==> src/rtl/pulse_gen_pkg.sv <==
// Shared definitions for the multi-channel pulse generator: channel FSM
// state encodings and small constant helpers used for counter sizing.
package pulse_gen_pkg;

    localparam logic [1:0] ST_IDLE    = 2'd0;
    localparam logic [1:0] ST_PULSE   = 2'd1;
    localparam logic [1:0] ST_HOLDOFF = 2'd2;

    function automatic int imax(input int a, input int b);
        return (a > b) ? a : b;
    endfunction

    // A programmed width of zero still produces a single-cycle pulse.
    function automatic logic [31:0] max_width(input logic [31:0] w);
        return (w == 32'd0) ? 32'd1 : w;
    endfunction

endpackage

==> src/rtl/pulse_gen_multi_if.sv <==
// Control/status bundle between the event sources and the pulse generator.
interface pulse_gen_multi_if #(
    parameter int CHANNELS = 4,
    parameter int WIDTH_W  = 8
) ();

    logic [CHANNELS-1:0] en;
    logic [CHANNELS-1:0] sig;
    logic [WIDTH_W-1:0]  width;
    logic [CHANNELS-1:0] retrig;
    logic [CHANNELS-1:0] clear_missed;
    logic [CHANNELS-1:0] pulse;
    logic [CHANNELS-1:0] busy;
    logic [CHANNELS-1:0] missed;

    modport master (
        output en, sig, width, retrig, clear_missed,
        input  pulse, busy, missed
    );

    modport slave (
        input  en, sig, width, retrig, clear_missed,
        output pulse, busy, missed
    );

endinterface

==> src/rtl/pulse_gen_channel.sv <==
// One pulse channel: rising-edge detect, IDLE/PULSE/HOLDOFF sequencer with a
// shared down-counter, and a sticky flag for triggers that were not accepted.
module pulse_gen_channel
    import pulse_gen_pkg::*;
#(
    parameter int WIDTH_W = 8,
    parameter int HOLDOFF = 2
) (
    input  logic               clock,
    input  logic               reset_n,
    input  logic               en_i,
    input  logic               sig_i,
    input  logic [WIDTH_W-1:0] width_i,
    input  logic               retrig_i,
    input  logic               clear_missed_i,
    output logic               pulse_o,
    output logic               busy_o,
    output logic               missed_o
);

    localparam int CNT_W = imax(WIDTH_W, imax($clog2(HOLDOFF + 1), 1));

    logic [1:0]       state_q, state_d;
    logic [CNT_W-1:0] cnt_q, cnt_d;
    logic             sig_q;
    logic             missed_q, missed_d;
    logic             pulse_q, busy_q;

    logic             trigger;
    logic             lastCycle;
    logic             acceptTrig;
    logic             rejectTrig;
    logic [CNT_W-1:0] loadVal;

    always_comb begin
        trigger   = sig_i & ~sig_q & en_i;
        lastCycle = (cnt_q == CNT_W'(1));
        loadVal   = CNT_W'(max_width(32'(width_i)));

        // The final cycle of PULSE (no holdoff) or HOLDOFF already counts as
        // free, so a trigger sampled there starts a new pulse back to back.
        acceptTrig = 1'b0;
        case (state_q)
            ST_IDLE:    acceptTrig = trigger;
            ST_PULSE:   acceptTrig = trigger & (retrig_i | (lastCycle & (HOLDOFF == 0)));
            ST_HOLDOFF: acceptTrig = trigger & lastCycle;
            default:    acceptTrig = trigger;
        endcase
        rejectTrig = trigger & ~acceptTrig;

        state_d = state_q;
        cnt_d   = cnt_q;
        if (!en_i) begin
            state_d = ST_IDLE;
            cnt_d   = '0;
        end else if (acceptTrig) begin
            state_d = ST_PULSE;
            cnt_d   = loadVal;
        end else begin
            case (state_q)
                ST_PULSE: begin
                    if (!lastCycle) begin
                        cnt_d = cnt_q - CNT_W'(1);
                    end else if (HOLDOFF > 0) begin
                        state_d = ST_HOLDOFF;
                        cnt_d   = CNT_W'(HOLDOFF);
                    end else begin
                        state_d = ST_IDLE;
                        cnt_d   = '0;
                    end
                end
                ST_HOLDOFF: begin
                    if (lastCycle) begin
                        state_d = ST_IDLE;
                        cnt_d   = '0;
                    end else begin
                        cnt_d = cnt_q - CNT_W'(1);
                    end
                end
                default: begin
                    state_d = ST_IDLE;
                    cnt_d   = '0;
                end
            endcase
        end

        missed_d = rejectTrig | (missed_q & ~clear_missed_i);
    end

    // sig_q resets high so a level already present at reset release is not an edge.
    always_ff @(posedge clock or negedge reset_n) begin
        if (!reset_n) begin
            state_q  <= ST_IDLE;
            cnt_q    <= '0;
            sig_q    <= 1'b1;
            missed_q <= 1'b0;
            pulse_q  <= 1'b0;
            busy_q   <= 1'b0;
        end else begin
            state_q  <= state_d;
            cnt_q    <= cnt_d;
            sig_q    <= sig_i;
            missed_q <= missed_d;
            pulse_q  <= (state_d == ST_PULSE);
            busy_q   <= (state_d != ST_IDLE);
        end
    end

    assign pulse_o  = pulse_q;
    assign busy_o   = busy_q;
    assign missed_o = missed_q;

    acceptRaisesPulse: assert property (
        @(posedge clock) disable iff (!reset_n) acceptTrig |=> pulse_o
    );

    pulseEndsAfterCount: assert property (
        @(posedge clock) disable iff (!reset_n)
        (state_q == ST_PULSE && lastCycle && !acceptTrig) |=> !pulse_o
    );

endmodule

==> src/rtl/pulse_gen_multi.sv <==
// Multi-channel programmable pulse generator: independent channels sharing
// one pulse-width setting.
module pulse_gen_multi
    import pulse_gen_pkg::*;
#(
    parameter int CHANNELS = 4,
    parameter int WIDTH_W  = 8,
    parameter int HOLDOFF  = 2
) (
    input logic               clock,
    input logic               reset_n,
    pulse_gen_multi_if.slave  bus
);

    for (genvar g = 0; g < CHANNELS; g++) begin : g_ch
        pulse_gen_channel #(
            .WIDTH_W (WIDTH_W),
            .HOLDOFF (HOLDOFF)
        ) u_channel (
            .clock          (clock),
            .reset_n        (reset_n),
            .en_i           (bus.en[g]),
            .sig_i          (bus.sig[g]),
            .width_i        (bus.width),
            .retrig_i       (bus.retrig[g]),
            .clear_missed_i (bus.clear_missed[g]),
            .pulse_o        (bus.pulse[g]),
            .busy_o         (bus.busy[g]),
            .missed_o       (bus.missed[g])
        );
    end

endmodule

==> src/flat_wrapper.sv <==
// flat-port wrapper written by rule: the top's interface ports become plain ports
module pulse_gen_multi_flat import pulse_gen_pkg::*;
#(
    parameter int CHANNELS = 4,
    parameter int WIDTH_W  = 8,
    parameter int HOLDOFF  = 2
)
  (clock, reset_n, bus_en, bus_sig, bus_width, bus_retrig, bus_clear_missed, bus_pulse, bus_busy, bus_missed);
  pulse_gen_multi_if #(.CHANNELS(CHANNELS), .WIDTH_W(WIDTH_W)) bus_i ();
  input logic clock;
  input logic reset_n;
  input wire logic [$bits(bus_i.en)-1:0] bus_en;
  input wire logic [$bits(bus_i.sig)-1:0] bus_sig;
  input wire logic [$bits(bus_i.width)-1:0] bus_width;
  input wire logic [$bits(bus_i.retrig)-1:0] bus_retrig;
  input wire logic [$bits(bus_i.clear_missed)-1:0] bus_clear_missed;
  output wire logic [$bits(bus_i.pulse)-1:0] bus_pulse;
  output wire logic [$bits(bus_i.busy)-1:0] bus_busy;
  output wire logic [$bits(bus_i.missed)-1:0] bus_missed;
  assign bus_i.en = bus_en;
  assign bus_i.sig = bus_sig;
  assign bus_i.width = bus_width;
  assign bus_i.retrig = bus_retrig;
  assign bus_i.clear_missed = bus_clear_missed;
  assign bus_pulse = bus_i.pulse;
  assign bus_busy = bus_i.busy;
  assign bus_missed = bus_i.missed;
  pulse_gen_multi #(.CHANNELS(CHANNELS), .WIDTH_W(WIDTH_W), .HOLDOFF(HOLDOFF)) u_core (.clock(clock), .reset_n(reset_n), .bus(bus_i));
endmodule
==> config.mk <==
export PLATFORM = ihp-sg13g2
export DESIGN_NAME = pulse_gen_multi_flat
export DESIGN_NICKNAME = d
export VERILOG_FILES = /design/src/rtl/pulse_gen_pkg.sv /design/src/rtl/pulse_gen_multi_if.sv /design/src/rtl/pulse_gen_channel.sv /design/src/rtl/pulse_gen_multi.sv /design/src/flat_wrapper.sv
export SDC_FILE = /design/constraint.sdc
export NUM_CORES = 1
export LEC_CHECK = 0
export BUFFER_PORTS_ARGS = -buffer_cell sg13g2_buf_1
export CORE_ASPECT_RATIO = 0.75
export CORE_MARGIN = 18
export CORE_UTILIZATION = 34
export DETAILED_ROUTE_END_ITERATION = 10
export GPL_ROUTABILITY_DRIVEN = 0
export MAX_ROUTING_LAYER = Metal4
export SLEW_MARGIN = 20
export SYNTH_ARGS = -nofsm -noshare
export SYNTH_HDL_FRONTEND = slang
export SYNTH_HIERARCHICAL = 1
export SYNTH_SLANG_ARGS = --single-unit
==> constraint.sdc <==
create_clock -name clock -period 1 [get_ports clock]
set_input_delay 0.05 -clock clock [delete_from_list [all_inputs] [get_ports clock]]
set_output_delay 0.05 -clock clock [all_outputs]
set_load 0.1 [all_outputs]
==> metrics.txt, run 1 <==
worst max-slew margin expressed relative to the limit=0.832; remaining global-route overflow=0; post-synthesis average cell area=about 17 um^2; biggest fanout along the worst timing path=5; prevailing post-synth register cell=dfrbpq_1; nature of the critical path endpoint=flop; placed wire-length estimate=roughly 7800 um; WL Metal2=approximately 5600 um; count of final hold-check violations=0; clock-pin slew on the worst setup and hold paths=about 0.03 ns; total of flip-flops plus latches after synthesis=52; drt total wl=10,300 um; net count after synthesis=around 340; total die area=approximately 26,000 um^2; first drt pass iteration count=4; total number of nets in the final design=between 400 and 500; number of antenna violations at the first check in global routing=0; synth-to-layout area growth=25.1%; count of cell types in the netlist=26; I/O pin cnt=38; kind of cell with the highest combined delay on the critical path=simple AND/OR/NAND/NOR gates; worst hold slack after final layout=0.0213 ns; Iteration-0 DRC Markers=177; cell count after synthesis=around 320; post-route insts no fill=between 400 and 500; average wire per standard cell=around 23 um; max incr delay on CP=0.19 ns; Metal4 wire len=roughly 180 um; number of endpoints failing setup at the final stage=22; power per standard cell area=788 nW/um^2; final worst-path setup slack=-0.0393 ns; clock sinks=52; path category of the worst min-delay check=input port to flop; violations in the final reports=setup timing; proportion of layout cells with a drive suffix above 1=0.226; average via count per standard cell=~6.1; number of antenna diodes=0; combined area of all synthesized cells=~5300 um^2; width of the chip=between 150 and 200 um; slew of the pin with the lowest slew margin=0.422 ns; cts bufs inserted=9; number of global-route vias before repair=~2,700; count of placed standard cells including taps=419; Ys Warns=8; Layout Skew=around 0.0058 ns; Worst IR Drop VDD=11.1 mV; fraction of the cycle the final worst path needs=1.04; total via count after detailed routing=around 2,700; drt drc=0; number of max-fanout violations in the final report=0; Total Negative Setup Slacks=-0.325 ns; pin count of the biggest net entering global routing=9; CTS tree=built; run status=finished, violations left; clock latency at the later pin of the worst-skew pair=between 0.15 and 0.2 ns; remaining antenna violation count after routing=0; RSZ-0062 raised after global routing=true; Max Transition Viols Final=0; leakage power total=~570 nW; time the final worst path needs with I/O delays and setup=about 1.0 ns; Metal3 Routed Length=~4500 um; number of H-tree levels=3; arrival time reported for the critical path endpoint=around 1.1 ns; aggregate global-route resource usage=0.0736; type of the setup path with the least slack=flop to flop; Max Buffers Root-to-Sink=2; core box area=approximately 15,000 um^2; cell breakdown of the critical path=nor4_2 > nand3_1 > a21oi_2 > buf_2 > a22oi_1 > nor2_2; # port buffers=37; worst endpoint required time=about 1.1 ns; slowest library cell on the worst path=dfrbpq_2; wire length of the first global-routing pass=around 16,000 um; Buf+Inv Stages, Crit Path=1; power consumption=0.00523 W; Clk Tree Root Cell=buf_8; initial core utilization=0.349; register area share after synthesis=0.481; CP Launch Type=flop; DIE HEIGHT=between 100 and 150 um; number of standard-cell rows in the floorplan=28; Tap Cells=0; count of max-cap constraint violations=0; highest attainable clock frequency=between 900 and 1000 MHz
==> path summary, 6_finish.rpt <==
path / startpoint / endpoint / slack (ns) / cells after the start
max: u_core/g_ch[3].u_channel/cnt_q[6] / u_core/g_ch[3].u_channel/cnt_q[5] / -0.04 / 6
min in group asynchronous: reset_n / u_core/g_ch[2].u_channel/missed_o / 0.25 / 1
max reg2reg: u_core/g_ch[3].u_channel/cnt_q[6] / u_core/g_ch[3].u_channel/cnt_q[5] / -0.04 / 6
min: bus_sig[0] / u_core/g_ch[0].u_channel/sig_q / 0.02 / 2
max in group asynchronous: reset_n / u_core/g_ch[0].u_channel/cnt_q[3] / 0.48 / 2
min reg2reg: u_core/g_ch[1].u_channel/missed_o / u_core/g_ch[1].u_channel/missed_o / 0.34 / 2
==> cells in the mapped netlist, types with 8 or more instances <==
library cell  number  area, um^2
a21o_1             8         102
a21oi_1           16         145
a22oi_1           20         217
and3_1             8         102
dfrbpq_1          52        2550
inv_1             12        65.3
nand2_1           20         145
nand2b_1          12         109
nand3_1            8        72.6
nand4_1            8        87.1
nor2_1            32         232
nor2b_1           20         181
nor4_1             8        87.1
o21ai_1           24         218
or3_2              8         116
xnor2_1           16         232
xor2_1             8         116
==> registers in the layout (all words and copies together), names as in the netlist <==
| name | count |
|---|---|
| u_core/g_ch.u_channel/busy_o | 4 |
| u_core/g_ch.u_channel/cnt_q | 32 |
| u_core/g_ch.u_channel/missed_o | 4 |
| u_core/g_ch.u_channel/sig_q | 4 |
| u_core/g_ch.u_channel/state_q | 8 |
==> repair_timing <==
action / 4_1_cts / 5_1_grt
resized for setup: 14 / 33
setup buffers: 6 / 7
hold buffers: 0 / 0
endpoints found under the setup margin: 38 / 48
pin swaps: 16 / 20
hold endpoints to repair: 0 / 0
gates cloned: 0 / 0
==> per-stage QoR <==
| stage | utilization | instance area [um^2] | setup slack (ns) |
|---|---|---|---|
| after floorplan | - | 5330 | -0.0539 |
| after global placement | 0.404 | 6130 | -0.0449 |
| after detailed placement | 0.404 | 6130 | -0.0550 |
| after CTS | 0.425 | 6460 | -0.0208 |
| after global routing | 0.436 | 6630 | -0.123 |
| final | 0.436 | 6630 | -0.0393 |
==> placed cells by master (no fill, tap or decap) <==
cell and n:
o21ai_1 24, buf_1 88, dfrbpq_1 41, nor3_1 4, and2_1 4, a21oi_1 11, nor2_1 31, nand3_1 8
and3_1 8, nand2_1 8, or3_2 8, xnor2_1 16, nor2b_1 14, nor4_2 4, nor2_2 1, a22oi_1 20
buf_2 25, or2_2 4, and4_1 4, nand2b_1 12, a21oi_2 9, nand2_2 12, dfrbpq_2 11, inv_1 12
nor4_1 8, inv_4 4, nand4_1 8, or4_1 4, a21o_1 8, buf_8 17, nand3b_1 4, nor2b_2 6
xor2_1 8
==> cell type report <==
type                    instances  area, um^2
fillers                       922        8560
multi-input cells             248        2690
flip-flops and latches         52        2570
repair buffers                119        1040
inverters                      12        87.1
clock inverters                 4        21.8
clock buffers                  11         227
==> routing by layer <==
metal | up-vias | global-route usage | share of wire
Metal5 | - | - | 0
Metal4 | 0 | 0 | 0.017
Metal3 | 26 | 0.0808 | 0.43
Metal2 | 1269 | 0.138 | 0.55
Metal1 | 1435 | - | -
==> kinds of logic (layout without fill, tap and decap cells) <==
| logic type | Yosys count | after routing | share of synthesized area |
|---|---|---|---|
| compound gates | 72 | 72 | 0.140 |
| xor+xnor | 24 | 24 | 0.0658 |
| buf+inv | 16 | 146 | 0.0301 |
| flops | 52 | 52 | 0.481 |
| simple gates | 152 | 152 | 0.284 |
==> report_power, final <==
group | internal (W) | switching [W]
clock | 0.000698 | 0.000538
combinational | 0.000403 | 0.000531
sequential | 0.00299 | 0.0000645
==> worst register-to-register path, stage by stage (launching register included) <==
cell      delay (ns)
dfrbpq_2        0.19
nor4_2          0.16
nand3_1         0.15
a21oi_2         0.13
buf_2           0.12
a22oi_1         0.10
nor2_2          0.07
Power figures use the tool's default switching activity.
==> inputs of run 2 (changes only) <==
==> constraint.sdc (replaced) <==
create_clock -name clock -period 1 [get_ports clock]
set_input_delay 0.3 -clock clock [delete_from_list [all_inputs] [get_ports clock]]
set_output_delay 0.3 -clock clock [all_outputs]
set_load 0.1 [all_outputs]
==> run 2 against run 1 <==
The run still ends with setup timing unresolved. Total power up 0.96%. Setup slack hardly changed. Routed wire length rose by 4.1%. Register-to-register slack about the same. Utilization grew 1.8 points. Via count is 1.5% higher. Global-route usage increased by 0.42 points. Die area unchanged. Clock power is essentially flat. Non-clock buffer count grew 34. Combinational power grew 5.2%. Critical endpoint is now u_core/g_ch[3].u_channel/cnt_q[4]. Highest routed layer unchanged.
==> metrics.txt, run 2 (same netlist as run 1, synthesis figures left out) <==
Buf+Inv Stages, Crit Path=1 (unchanged); number of global-route vias before repair=2,900 (+6.4%); I/O pin cnt=38 (unchanged); wire length of the first global-routing pass=17,300 um (+5.2%); area of all placed cells without fillers=6910 um^2 (+4.2%); endpoint of the most critical register-to-register path=u_core/g_ch[3].u_channel/cnt_q[4]; violations in the final reports=setup timing; CTS tree=built; biggest fanout along the worst timing path=5 (unchanged); number of antenna diodes=0 (unchanged); Tap Cells=0 (unchanged); slowest library cell on the worst path=dfrbpq_1; kind of cell with the highest combined delay on the critical path=simple AND/OR/NAND/NOR gates; Layout Skew=0.00362 ns (-0.00220 ns); Top reg by flops=u_core/g_ch.u_channel/cnt_q; max incr delay on CP=0.21 ns (+0.02 ns); worst endpoint required time=1.05 ns (about the same); clock sinks=52 (unchanged); Max Buffers Root-to-Sink=2 (unchanged); depth of the worst register-to-register path=5 (-1); most common cell after layout, fill and taps aside=buf_1; core box area=15,200 um^2 (unchanged); total die area=26,000 um^2 (unchanged); count of placed standard cells including taps=457 (+9.1%); placed instance area=6440 um^2 (+5.1%); final worst-path setup slack=-0.0392 ns (+0.0000620 ns); worst max-slew margin expressed relative to the limit=0.928 (+0.0959); arrival time reported for the critical path endpoint=1.09 ns (about the same); highest attainable clock frequency=962 MHz (about the same); slew of the pin with the lowest slew margin=0.181 ns (-0.240 ns); Max Transition Viols Final=0 (unchanged); proportion of layout cells with a drive suffix above 1=0.221 (-0.00562); synth-to-layout area growth=30.3%; fraction of the cycle the final worst path needs=1.04 (about the same); RSZ-0062 raised after global routing=true; average wire per standard cell=22.3 um (-3.3%); most frequent cells in the layout=buf_1 (118), dfrbpq_1 (42), nor2_1 (32); number of endpoints failing setup at the final stage=29 (+32%); type of the setup path with the least slack=flop to flop; nature of the critical path endpoint=flop; power per standard cell area=764 nW/um^2 (-3.1%); FILL cells=923 (+0.11%); destination of the worst hold path=u_core/g_ch[1].u_channel/sig_q; CP Launch Type=flop; number of antenna violations at the first check in global routing=0 (unchanged); count of max-cap constraint violations=0 (unchanged); placed wire-length estimate=8240 um (+5.9%); Clk Tree Root Cell=buf_8; Total Negative Setup Slacks=-0.549 ns (-0.223 ns); total number of nets in the final design=502 (+7.3%); DIE HEIGHT=144 um (unchanged); remaining antenna violation count after routing=0 (unchanged); number of flip-flops in the largest register=32 (unchanged); run status=finished, violations left; post-route insts no fill=480 (+7.6%); drt total wl=10,700 um (+4.1%); clock latency at the later pin of the worst-skew pair=0.18 ns (about the same); path category of the worst min-delay check=input port to flop; Worst IR Drop VDD=12.4 mV (+11%); power consumption=0.00528 W (+0.96%); aggregate global-route resource usage=0.0778 (+0.00420); time the final worst path needs with I/O delays and setup=1.04 ns (-0.0000620 ns); pin count of the biggest net entering global routing=9 (unchanged); number of H-tree levels=3 (unchanged); worst hold path cell count=2 (unchanged); total via count after detailed routing=2,771 (+1.5%); hold path start=bus_sig[1]; drt drc=0 (unchanged); remaining global-route overflow=0 (unchanged); average via count per standard cell=5.77 (-5.7%); minimum setup slack among reg-to-reg paths=-0.04 ns (about the same); share of the core filled with cells=0.455 (+0.0182); leakage power total=556 nW (-2.6%); Largest regs=u_core/g_ch.u_channel/cnt_q: 32 flops, u_core/g_ch.u_channel/state_q: 8 flops; number of standard-cell rows in the floorplan=28 (unchanged); cell breakdown of the critical path=nor2b_1 > a21oi_2 > buf_1 > or3_2 > a21oi_1; initial core utilization=0.349 (unchanged); number of max-fanout violations in the final report=0 (unchanged); count of final hold-check violations=0 (unchanged); cts bufs inserted=9 (unchanged); clock-pin slew on the worst setup and hold paths=0.03 ns (about the same); first drt pass iteration count=4 (unchanged); critical register-to-register path startpoint=u_core/g_ch[3].u_channel/state_q[1]; width of the chip=180 um (unchanged); Iteration-0 DRC Markers=145 (-18%); # port buffers=37 (unchanged)
[run 2: cell types whose count changed in the layout (fill, tap and decap cells not counted), moves of 2 or more]
cell     before  now
a21oi_1      11    9
a21oi_2       9   11
buf_1        88  118
buf_2        25   21
buf_4         0   12
buf_8        17   13
[run 2: layout make-up]
cell class	count	area, um^2	area share
clock inverters	4	21.8	0.00315
flip-flops and latches	52	2570	0.372
repair buffers	153	1300	0.188
multi-input cells	248	2700	0.391
inverters	12	87.1	0.0126
clock buffers	11	227	0.0328
[run 2: power breakdown]
part / switching (W) / internal [W] / total, W
sequential: 0.0000654 / 0.00299 / 0.00306
clock: 0.000540 / 0.000698 / 0.00124
combinational: 0.000547 / 0.000436 / 0.000983
total: 0.00115 / 0.00412 / 0.00528
[run 2: worst max-delay path by stage]
stage	startpoint	cells past startpoint	end	slack, ns
global route	u_core/g_ch[3].u_channel/cnt_q[6]	6	u_core/g_ch[3].u_channel/cnt_q[5]	-0.13
detailed placement	bus_en[2]	7	u_core/g_ch[2].u_channel/cnt_q[1]	-0.16
floorplan	u_core/g_ch[0].u_channel/state_q[0]	5	u_core/g_ch[0].u_channel/cnt_q[4]	-0.05
CTS	u_core/g_ch[3].u_channel/cnt_q[4]	6	u_core/g_ch[3].u_channel/cnt_q[5]	-0.07
finish	u_core/g_ch[3].u_channel/state_q[1]	5	u_core/g_ch[3].u_channel/cnt_q[4]	-0.04
global placement	bus_en[3]	7	u_core/g_ch[3].u_channel/cnt_q[4]	-0.11
[run 2: worst register-to-register path, stage delays in order (launching register included)]
cell and delay [ns]:
dfrbpq_1 0.21, nor2b_1 0.21, a21oi_2 0.14, buf_1 0.10, or3_2 0.17, a21oi_1 0.08
[run 2: through the flow]
step	hold slack, ns	worst slack (ns)
2_1_floorplan	0.348	-0.0539
3_3_place_gp	0.338	-0.109
3_5_place_dp	0.341	-0.158
4_1_cts	0.271	-0.0709
5_1_grt	0.277	-0.127
6_report	0.278	-0.0392
[run 2: layer usage]
| metal | track usage | wire, um |
|---|---|---|
| Metal4 | 0.000515 | 330 |
| Metal5 | - | 0 |
| Metal2 | 0.141 | 5660 |
| Metal3 | 0.0889 | 4710 |
[run 2: timing repair]
| item | CTS | global route |
|---|---|---|
| hold endpoints to repair | 0 | 0 |
| hold buffers | 0 | 0 |
| gates resized for setup | 15 | 27 |
| setup buffers | 7 | 2 |
| endpoints found under the setup margin | 41 | 48 |
| pin swaps | 16 | 19 |
==> inputs of run 3 (changes only) <==
- CORE_MARGIN: 18 -> unset
- CTS_BUF_LIST: unset -> sg13g2_buf_4
- PLACE_DENSITY: unset -> 0.54
==> run 3 against run 2 <==
The flow still finishes with violations (setup timing). Non-clock buffer count fell by 6. Global-route usage increased by 0.34 points. Clock skew rose by 0.0049 ns. Die area shrank 1.2%. Sequential cell count did not move. Utilization decreased by 0.39 points. First-iteration DRC count is 19% lower. Routed wire length decreased by 0.59%. Cell count shrank 1.5%. Sequential power is essentially flat. Critical path type unchanged. Critical endpoint is now u_core/g_ch[2].u_channel/busy_o.
==> metrics.txt, run 3 (same netlist as run 1, synthesis figures left out) <==
run status=finished, violations left; violations in the final reports=setup timing; number of antenna diodes=0 (unchanged); remaining antenna violation count after routing=0 (unchanged); total via count after detailed routing=2,745 (-0.94%); clock latency at the later pin of the worst-skew pair=0.24 ns (+0.06 ns); slew of the pin with the lowest slew margin=0.244 ns (+0.0632 ns); arrival time reported for the critical path endpoint=1.20 ns (+0.11 ns); Worst IR Drop VDD=6.05 mV (-51%); remaining global-route overflow=0 (unchanged); synth-to-layout area growth=29.2%; number of endpoints failing setup at the final stage=28 (-3.4%); most common cell after layout, fill and taps aside=buf_1; number of flip-flops in the largest register=32 (unchanged); total number of nets in the final design=496 (-1.2%); time the final worst path needs with I/O delays and setup=1.08 ns (+0.0360 ns); number of max-fanout violations in the final report=0 (unchanged); wire length of the first global-routing pass=17,200 um (-0.12%); fraction of the cycle the final worst path needs=1.08 (+0.0360); first drt pass iteration count=4 (unchanged); hold path start=bus_sig[3]; Max Transition Viols Final=0 (unchanged); worst max-slew margin expressed relative to the limit=0.903 (-0.0252); number of global-route vias before repair=2,843 (-2.0%); slowest library cell on the worst path=dfrbpq_2; critical register-to-register path startpoint=u_core/g_ch[2].u_channel/cnt_q[6]; Tap Cells=0 (unchanged); type of the setup path with the least slack=flop to flop; biggest fanout along the worst timing path=4 (-1); placed wire-length estimate=8330 um (+1.2%); number of standard-cell rows in the floorplan=28 (unchanged); drt drc=0 (unchanged); clock sinks=52 (unchanged); clock-pin slew on the worst setup and hold paths=0.05 ns (+0.02 ns); drt total wl=10,600 um (-0.59%); count of final hold-check violations=0 (unchanged); worst endpoint required time=1.12 ns (+0.07 ns); average via count per standard cell=5.80 (+0.53%); pin count of the biggest net entering global routing=9 (unchanged); Layout Skew=0.00850 ns (+0.00488 ns); aggregate global-route resource usage=0.0812 (+0.00337); highest attainable clock frequency=930 MHz (-3.3%); most frequent cells in the layout=buf_1 (105), dfrbpq_1 (39), nor2_1 (32); Iteration-0 DRC Markers=117 (-19%); proportion of layout cells with a drive suffix above 1=0.245 (+0.0244); path category of the worst min-delay check=input port to flop; initial core utilization=0.349 (unchanged); core box area=15,200 um^2 (unchanged); worst hold slack after final layout=0.210 ns (-0.0681 ns); total die area=25,600 um^2 (-1.2%); leakage power total=551 nW (-0.75%); Max Buffers Root-to-Sink=2 (unchanged); DIE HEIGHT=143 um (-0.69%); CTS tree=built; nature of the critical path endpoint=flop; Worst setup startpoint=u_core/g_ch[2].u_channel/cnt_q[6]; number of H-tree levels=3 (unchanged); I/O pin cnt=38 (unchanged); number of antenna violations at the first check in global routing=0 (unchanged); CP Launch Type=flop; average wire per standard cell=22.5 um (+0.88%); cts bufs inserted=9 (unchanged); Largest regs=u_core/g_ch.u_channel/cnt_q: 32 flops, u_core/g_ch.u_channel/state_q: 8 flops; # port buffers=37 (unchanged); width of the chip=179 um (-0.56%); RSZ-0062 raised after global routing=true; final worst-path setup slack=-0.0752 ns (-0.0360 ns); cell breakdown of the critical path=nor4_2 > nand3_1 > buf_1 > nand2_1 > a21oi_1 > or2_2; Clk Tree Root Cell=buf_4; pre-CTS setup slack=-0.118 ns (+0.0399 ns); Top reg by flops=u_core/g_ch.u_channel/cnt_q; max incr delay on CP=0.19 ns (-0.02 ns); power per standard cell area=711 nW/um^2 (-7.0%); count of max-cap constraint violations=0 (unchanged)
-- run 3: cell types whose count changed in the layout (fill, tap and decap cells not counted), moves of 2 or more --
cell / change
buf_1: -13
buf_8: -7
a21oi_2: +3
a21oi_1: -3
buf_2: +2
buf_4: +10
dfrbpq_1: -3
dfrbpq_2: +3
-- run 3: critical path: cells and delay by family, from the launching register on --
kind / cells / cell delay, ns
flip-flops: 1 / 0.19
AND/OR/NAND/NOR: 4 / 0.57
buffers and inverters: 1 / 0.13
AO/OA/AOI/OAI: 1 / 0.07
-- run 3: worst paths after layout --
check | endpoint | slack, ns | depth (start not counted)
worst max-delay path | u_core/g_ch[2].u_channel/busy_o | -0.08 | 6
worst min-delay path | u_core/g_ch[3].u_channel/sig_q | 0.21 | 2
worst max register to register | u_core/g_ch[2].u_channel/busy_o | -0.08 | 6
worst min register to register | u_core/g_ch[3].u_channel/missed_o | 0.35 | 2
max in group asynchronous | u_core/g_ch[1].u_channel/missed_o | 0.44 | 3
min in group asynchronous | u_core/g_ch[0].u_channel/state_q[1] | 0.36 | 2
-- run 3: power breakdown --
part           switching [W]  internal (W)
combinational       0.000554      0.000447
sequential         0.0000653       0.00298
clock               0.000473      0.000348
total                0.00109       0.00377
-- run 3: layout make-up --
cell class                 count  area [um^2]
clock buffer                   9          131
multi-input combinational    248         2730
fill                         952         8340
sequential                    52         2570
inverter                      12         87.1
timing repair buffer         147         1300
clock inverter                 5         27.2
-- run 3: through the flow --
stage	cells	utilization	setup TNS [ns]	instance area, um^2	power (W)
6_report	473	0.451	-1.21	6850	0.00487
5_1_grt	473	0.451	-4.02	6850	0.00507
4_1_cts	469	0.441	-0.773	6710	0.00486
3_5_place_dp	453	0.424	-3.04	6450	0.00402
3_3_place_gp	453	0.424	-2.50	6450	0.00402
2_1_floorplan	316	-	-0.957	5330	0.00366
-- run 3: routing by layer --
metal | wire length, um | vias to the layer above | GRT usage | part of all wire
Metal3 | 4560 | 22 | 0.0918 | 0.43
Metal2 | 6000 | 1236 | 0.149 | 0.56
Metal1 | - | 1487 | - | -
Metal5 | 0 | - | - | 0
Metal4 | 90 | 0 | 0 | 0.0085
-- run 3: timing repair --
action,4_1_cts,5_1_grt
hold buffers,0,0
endpoints found under the setup margin,42,48
setup buffers,2,4
gates resized for setup,22,25
endpoints found under the hold margin,0,0
pin swaps,21,27
